<file path="src/rtl/coproc_pkg.sv">
// Shared definitions for the matrix coprocessor: element geometry, the
// loader state encoding and the row-major slot-to-bit mapping that the
// compute units also use to unpack operand buses.
package coproc_pkg;

   localparam int EW    = 8;
   localparam int MAX_N = 5;

   typedef enum logic [1:0] {
      FILL = 2'd0,
      HOLD = 2'd1,
      DROP = 2'd2
   } state_t;

   // Element k of an n x n matrix lives at [lsb +: ew]. Element 0 sits in
   // the most significant slot, so a00 is the top byte of the packed bus.
   function automatic int slot_lsb(input int k, input int n, input int ew = EW);
      return ew * (n * n - 1 - k);
   endfunction

endpackage

</file>
<file path="src/rtl/mat_stream_loader.sv">
// Packs a row-major element stream into one wide matrix word for the
// compute units. Frames that end too early or run too long are reported
// with a one-cycle err pulse and discarded, and the loader resynchronises
// on the next in_last.
module mat_stream_loader #(
   parameter int N  = 3,
   parameter int EW = 8
) (
   input  logic               clk,
   input  logic               rst,
   input  logic [EW-1:0]      in_data,
   input  logic               in_valid,
   input  logic               in_last,
   output logic               in_ready,
   output logic [EW*N*N-1:0]  out_m,
   output logic               out_valid,
   input  logic               out_ready,
   output logic               err
);

   import coproc_pkg::*;

   localparam int NE = N * N;
   localparam int MW = EW * NE;
   localparam int IW = $clog2(NE);

   state_t          state_q, state_d;
   logic [IW-1:0]   idx_q,   idx_d;
   logic [MW-1:0]   buf_q,   buf_d;
   logic            err_q,   err_d;

   logic            inXfer;
   logic            lastSlot;

   // Handshake outputs depend only on the registered state, so neither
   // in_valid nor out_ready can reach an output combinationally.
   assign in_ready  = (state_q != HOLD);
   assign out_valid = (state_q == HOLD);
   assign out_m     = buf_q;
   assign err       = err_q;

   assign inXfer   = in_valid && in_ready;
   assign lastSlot = (idx_q == IW'(NE - 1));

   // Next-state decode: place accepted elements, judge framing on in_last
   // and on the final slot, and release the held matrix on handshake.
   always_comb begin
      state_d = state_q;
      idx_d   = idx_q;
      buf_d   = buf_q;
      err_d   = 1'b0;

      case (state_q)
         FILL: begin
            if (inXfer) begin
               for (int k = 0; k < NE; k++) begin
                  if (idx_q == IW'(k)) begin
                     buf_d[slot_lsb(k, N, EW) +: EW] = in_data;
                  end
               end
               if (lastSlot) begin
                  idx_d = '0;
                  if (in_last) begin
                     state_d = HOLD;
                  end else begin
                     err_d   = 1'b1;
                     buf_d   = '0;
                     state_d = DROP;
                  end
               end else if (in_last) begin
                  err_d = 1'b1;
                  idx_d = '0;
                  buf_d = '0;
               end else begin
                  idx_d = idx_q + IW'(1);
               end
            end
         end

         DROP: begin
            if (inXfer && in_last) begin
               state_d = FILL;
               idx_d   = '0;
            end
         end

         HOLD: begin
            if (out_ready) begin
               state_d = FILL;
               idx_d   = '0;
            end
         end

         default: begin
            state_d = FILL;
            idx_d   = '0;
         end
      endcase
   end

   // State register; reset wins over any handshake in the same cycle.
   always_ff @(posedge clk) begin
      if (rst) begin
         state_q <= FILL;
         idx_q   <= '0;
         buf_q   <= '0;
         err_q   <= 1'b0;
      end else begin
         state_q <= state_d;
         idx_q   <= idx_d;
         buf_q   <= buf_d;
         err_q   <= err_d;
      end
   end

endmodule

</file>
<file path="config.mk">
export PLATFORM = ihp-sg13g2
export DESIGN_NAME = mat_stream_loader
export DESIGN_NICKNAME = d
export VERILOG_FILES = /design/src/rtl/coproc_pkg.sv /design/src/rtl/mat_stream_loader.sv
export SDC_FILE = /design/constraint.sdc
export NUM_CORES = 1
export LEC_CHECK = 0
export BUFFER_PORTS_ARGS = -buffer_cell sg13g2_buf_2
export CORE_AREA = 18 18 145 148
export CTS_BUF_LIST = sg13g2_buf_8
export DETAILED_ROUTE_END_ITERATION = 10
export DIE_AREA = 0 0 163 166
export GPL_ROUTABILITY_DRIVEN = 0
export GPL_TIMING_DRIVEN = 0
export PLACE_DENSITY = 0.77
export REMOVE_ABC_BUFFERS = 1
export SLEW_MARGIN = 20
export SYNTH_ARGS = -nofsm -noshare
export SYNTH_HDL_FRONTEND = slang
export SYNTH_SLANG_ARGS = --single-unit
</file>
<file path="constraint.sdc">
create_clock -name clk -period 1.15 [get_ports clk]
set_input_delay 0 -clock clk [delete_from_list [all_inputs] [get_ports clk]]
set_output_delay 0 -clock clk [all_outputs]
set_load 0.02 [all_outputs]
</file>
==> flow_summary.yaml, run 1 <==
outcome:
  outcome: "finished with violations"
  violations: "fanout limit, setup timing"
logic_synthesis:
  yosysSeqAreaShare_pct: 54.7
  synthDistinctLibCells: 26
  synth_area_per_cell_um2: 18.5
  yosysWarnings: 1
  ys_seq_elements: 79
  syn_area_um2: 7070
  syn-instance-count: 382
  synth-main-ff-cell: "dfrbpq_1"
critical_path:
  timing.rr.end: "out_m[21]"
  reg2reg_from: "state_q[0]"
  cp.arrival_ns: 1.27
  critPathCaptureType: "flip-flop"
  max_stage_delay_ns: 0.19
  path_class: "flip-flop to flip-flop"
  cp-start-kind: "flip-flop"
  reg2reg_setup_slack_ns: -0.03
  crit_fanout: 8
  cpMostUsedCell: "buf_8"
  ff2ff_path_depth: 6
  slowest_stage: "dfrbpq_2"
  crit_chain: "or2_2 -> buf_8 -> nor4_2 -> buf_8 -> mux2_1 -> nor3_2"
  path_buf_inv: 2
  crit_family: "simple AND/OR/NAND/NOR gates"
  worstPathRequired_ns: 1.24
placed_design:
  post-dp-hpwl_mm: 11.8
  numPortBuffers: 87
  place_area_um2: 8510
  dp_slack_ns: -0.506
finish:
  mostFrequentLayoutCell: "buf_2"
  drive_above_1_share_pct: 35.0
  finish.instance_area_um2: 10100
  area_growth_syn_to_layout_pct: 42.1
  multi_input_area_um2: 3010
  seqCellArea_um2: 3880
  nFillCells: 846
  final_cell_mix: "88 x buf_2, 79 x tiehi, 78 x inv_1"
  diodes: 0
  layout.nets: 629
routing:
  ant_nets: 0
  dr.pass1.iters: 4
  routed-via-count: 3231
  routed_via_density: 5.25
  wl_per_cell_um: 27.3
  drt_iter0_drc: 121
  drc: 0
  wirelength_mm: 16.8
power_and_ir_drop:
  irDropWorstVdd_v: 0.00785
  power.leakage_uw: 0.455
  p_per_area_nw_per_um2: 589
  p_total_uw: 5920
cts:
  clk_latency_ns: 0.22
  htree_levels: 4
  clkSinkCount: 79
  clk_pin_slew_ns: 0.03
  cts_tree: "done"
  cts-root-buf: "buf_8"
  clockBufferDepth: 2
  cts_buffers: 17
  cts_hold_buf: 0
sta:
  rsz0062_at_grt: "true"
  drv_fanout: 1
  relSlewSlack_pct: 86.1
  hold_viol: 0
  holdWs_ns: 0.0212
  clock.fmax_mhz: 848
  setup_tns_ns: -0.0982
  setup_slack_ns: -0.0294
  skew_ns: 0.00284
  period_share_pct: 103
  tightest_slew_ns: 0.350
  drv_slew: 0
  setup_viol: 6
  post-route-min-period_ns: 1.18
die:
  initial_utilization_pct: 43.4
  tap_cells: 0
  core_area_um2: 16300
  num_rows: 34
  die_y_um: 166
  die_x_um: 163
  pin_count: 88
  die_area_um2: 27100
worst_hold_path:
  hp-start: "out_ready"
  min_path_cells: 4
  hold_end: "state_q[0]"
  min_path_type: "input port to flip-flop"
global_route:
  grt_pass1_wl_mm: 24.6
  grt_usage_pct: 8.18
  antenna_found_initial: 0
  grt_pass1_vias: 3397
  overflow: 0
  grt_max_degree: 17
job:
  cap_violations: 0
what timing repair did:
action / 4_1_cts / 5_1_grt
pin swaps: 11 / 15
gates resized for setup: 47 / 76
cloned: 0 / 0
setup buffers: 20 / 14
endpoints found under the setup margin: 73 / 73
state kept, by name, summed over array words and instances (netlist names):
register	flops
state_q	2
idx_q	4
err	1
out_m	72
routing by layer:
metal,track usage (%),vias up,wire (um)
Metal1,-,1729,-
Metal2,20.8,1445,9650
Metal3,12.5,57,6660
Metal4,0.343,0,459
Metal5,0,-,0
worst max path at each step:
| stage | from | end | slack (ns) | cells past startpoint |
|---|---|---|---|---|
| final | state_q[0] | out_m[21] | -0.03 | 6 |
| after detailed placement | state_q[1] | out_m[45] | -0.51 | 5 |
| after global placement | state_q[0] | err | -0.84 | 4 |
| after global routing | state_q[0] | out_m[21] | -0.07 | 6 |
| after CTS | state_q[0] | out_m[39] | -0.002 | 7 |
| after floorplan | state_q[0] | err | -0.37 | 4 |
cell type report:
cell class,count,area share [%]
flip-flops and latches,79,38.6
tie cells,79,5.70
inverters,77,4.17
multi-input cells,202,30.0
clock inverters,1,0.0541
repair buffers,160,17.5
clock buffers,17,3.99
where the power goes:
| group | switching (uW) | internal, uW |
|---|---|---|
| registers | 7.37 | 3750 |
| clock network | 709 | 1080 |
| logic | 235 | 144 |
| total | 952 | 4970 |
cell usage after synthesis, types with 6 or more instances:
| cell | instances | area (um^2) |
|---|---|---|
| mux2_1 | 65 | 1180 |
| nand2b_1 | 6 | 54.4 |
| a21o_1 | 9 | 114 |
| nor3_1 | 70 | 635 |
| nor4_1 | 10 | 109 |
| dfrbpq_1 | 79 | 3870 |
| buf_2 | 7 | 63.5 |
| a21oi_1 | 6 | 54.4 |
| buf_1 | 14 | 102 |
| inv_1 | 77 | 419 |
| nor4_2 | 7 | 152 |
cells by family after synthesis:
family          after synthesis  synth area share (%)
mux                          65                  16.7
simple gates                118                  16.7
buf+inv                     100                  8.80
other cells                   1                 0.103
flops                        79                  54.7
compound gates               19                  3.00
stage by stage:
stage               cells  util, %
floorplan             437        -
global placement      524     50.5
detailed placement    564     52.3
CTS                   601     57.7
global route          615     61.7
finish                615     61.7
worst min-delay path, delay by kind of cell:
kind / cells / cell delay, ns
AOI/OAI and AO/OA: 1 / 0.08
buffers and inverters: 2 / 0.09
and+or+nand+nor: 1 / 0.04
(Power assumes the default switching activity.)
==> run 2: changes to the inputs <==
Settings changed: ABC_AREA set to 1, CORE_AREA 18 18 145 148 to 18 18 142 145, CTS_CLUSTER_SIZE set to 6, DIE_AREA 0 0 163 166 to 0 0 160 163, PLACE_DENSITY 0.77 to 0.78.
==> run 2 against run 1 <==
Compared with the run above: the run ends with fanout limit unresolved; setup slack gained 0.048 ns; non-clock buffer count shrank 10; hold slack lost 0.010 ns; power grew 0.75%; critical path type unchanged; highest routed layer unchanged.
==> flow_summary.yaml, run 2 <==
outcome:
  outcome: "finished with violations"
  violations: "fanout limit"
critical_path:
  worstSetupStartpoint: "idx_q[1]"
  max_stage_delay_ns: 0.22
  reg2reg_from: "idx_q[1]"
  path_class: "flip-flop to flip-flop"
  worstPathRequired_ns: 1.25
  reg2reg_setup_slack_ns: 0.02
  ff2ff_path_depth: 9
  cp.arrival_ns: 1.24
  crit_family: "simple AND/OR/NAND/NOR gates"
  slowest_stage: "dfrbpq_2"
  cpMostUsedCell: "nand2_2"
  path_buf_inv: 3
  endpoint: "out_m[52]"
  crit_chain: "nor2_2 -> nand2_2 -> nand2_2 -> nand3_1 -> buf_1 -> nand2_2 -> buf_4 -> buf_4 -> nor3_1"
  cp-start-kind: "flip-flop"
  crit_fanout: 8
  timing.rr.end: "out_m[52]"
  cp.depth: 9
  critPathCaptureType: "flip-flop"
global_route:
  overflow: 0
  grt_max_degree: 17
  grt_pass1_wl_mm: 23.5
  grt_pass1_vias: 3397
  grt_usage_pct: 8.16
  antenna_found_initial: 0
logic_synthesis:
  syn-instance-count: 442
  synth-main-ff-cell: "dfrbpq_1"
  yosysMostFrequentCell: "nor2_1"
  synth_top_area_share_pct: 56.8
  synth_commonest_cells: "114 x nor2_1, 79 x dfrbpq_1, 61 x nand2_1, 59 x nor3_1, 25 x inv_1"
  yosysSeqAreaShare_pct: 56.8
  synth.top_cells.by_area: "dfrbpq_1 57%, nor2_1 12%, nor3_1 7.9%"
  synth_area_per_cell_um2: 15.4
  ys_seq_elements: 79
  synthDistinctLibCells: 19
  yosysWarnings: 1
  syn_area_um2: 6810
  yosysTopAreaCell: "dfrbpq_1"
routing:
  routed-via-count: 3381
  metal2Wirelength_mm: 8.55
  drc: 0
  dr_wl_metal3_mm: 6.57
  wirelength_mm: 15.5
  drt_iter0_drc: 192
  wl_per_cell_um: 23.2
  routed_via_density: 5.08
  ant_nets: 0
  dr.pass1.iters: 4
  wl_metal4_um: 345
sta:
  clock.fmax_mhz: 884
  hold_viol: 0
  setup_viol: 0
  setup_tns_ns: 0
  skew_ns: 0.00389
  holdWs_ns: 0.0112
  post-route-min-period_ns: 1.13
  drv_fanout: 1
  tightest_slew_ns: 0.293
  relSlewSlack_pct: 88.3
  drv_slew: 0
  rsz0062_at_grt: "true"
  period_share_pct: 98.4
power_and_ir_drop:
  power.leakage_uw: 0.439
  p_comb_share_pct: 6.4
  p_total_uw: 5970
  p_int_uw: 5000
  p_sw_share_pct: 16.2
  p_per_area_nw_per_um2: 649
  clock_power_share_pct: 29.9
  p_sw_uw: 965
  irDropWorstVdd_v: 0.0105
  seqPwrFrac_pct: 63.6
job:
  cap_violations: 0
cts:
  clk_latency_ns: 0.23
  cts_tree: "done"
  cts_buffers: 17
  htree_levels: 4
  clockBufferDepth: 2
  clk_pin_slew_ns: 0.03
  clkSinkCount: 79
  cts-root-buf: "buf_8"
die:
  die_x_um: 160
  num_rows: 33
  core_area_um2: 15400
  initial_utilization_pct: 44.2
  die_y_um: 163
  tap_cells: 0
  pin_count: 88
  die_area_um2: 26100
finish:
  layout.nets: 680
  final_cell_mix: "109 x nor2_1, 95 x buf_2, 79 x tiehi"
  instances_no_fill: 666
  area_growth_syn_to_layout_pct: 35.2
  mostFrequentLayoutCell: "nor2_1"
  largest_reg_flops: 72
  diodes: 0
  drive_above_1_share_pct: 26.1
placed_design:
  place_inst: 625
  numPortBuffers: 87
  post-dp-hpwl_mm: 11.4
worst_hold_path:
  min_path_type: "input port to flip-flop"
-- run 2: cell count changes after synthesis, moves of 6 or more --
cell | previous run | this run
nor2_1 | 5 | 114
mux2_1 | 65 | 0
nand2_1 | 5 | 61
inv_1 | 77 | 25
a21oi_1 | 6 | 24
nand2b_1 | 6 | 17
nor3_1 | 70 | 59
nor4_1 | 10 | 0
a21o_1 | 9 | 0
nor2_2 | 0 | 7
nor4_2 | 7 | 0
nand3_1 | 0 | 6
nor2b_1 | 3 | 9
o21ai_1 | 2 | 8
-- run 2: timing repair --
action,in CTS,in global routing
setup buffers,6,12
endpoints found under the setup margin,72,71
pin swaps,2,6
endpoints found under the hold margin,7,0
hold buffers,7,0
cloned,0,0
resized for setup,36,40
-- run 2: layer usage --
layer | part of all wire [%] | vias to the layer above | track usage [%]
Metal5 | 0 | - | 0
Metal4 | 2.2 | 0 | 0
Metal3 | 43 | 51 | 12.3
Metal2 | 55 | 1493 | 21.6
Metal1 | - | 1837 | -
-- run 2: cells by family after synthesis --
kind of cell    count (synthesis)  share of synthesized area, %
simple gates                  278                          32.7
buf+inv                        50                          5.65
compound gates                 34                          4.69
flops                          79                          56.8
other cells                     1                         0.107
-- run 2: worst min-delay path by stage --
stage	startpoint	to	slack, ns	depth (start not counted)
final	out_ready	state_q[0]	0.01	4
after global routing	in_data[7]	out_m[63]	0.003	3
after CTS	out_ready	state_q[0]	0.0009	4
after detailed placement	in_data[5]	out_m[21]	0.21	3
after global placement	out_ready	state_q[0]	0.23	4
after floorplan	rst	idx_q[1]	0.05	1
-- run 2: metrics by stage --
step                      utilization, %  setup WS (ns)  cell area, um^2
after CTS                           57.7        0.00707             8880
after floorplan                        -        -0.0807             7150
after global routing                59.8        -0.0603             9200
final                               59.8         0.0186             9200
after global placement              51.6         -0.475             7940
after detailed placement            53.5         -0.375             8230
-- run 2: power groups by stage --
stage / Combinational (uW) / Sequential (uW) / Clock (uW)
final: 385 / 3800 / 1780
after global routing: 429 / 3800 / 1930
after CTS: 348 / 3800 / 1830
after detailed placement: 315 / 3830 / 0
after global placement: 280 / 3830 / 0
after floorplan: 135 / 3850 / 0
-- run 2: area by class of cell --
cell class	count	area, um^2
fillers	842	6190
clock buffers	17	401
clock inverters	1	5.44
inverters	28	169
multi-input cells	312	2640
flip-flops and latches	79	3880
repair buffers	150	1530
tie cells	79	573
-- run 2: worst register-to-register path: stages (launching register included) --
cell and delay [ns]:
dfrbpq_2 0.22, nor2_2 0.11, nand2_2 0.12, nand2_2 0.05
nand3_1 0.08, buf_1 0.09, nand2_2 0.05, buf_4 0.12
buf_4 0.12, nor3_1 0.04
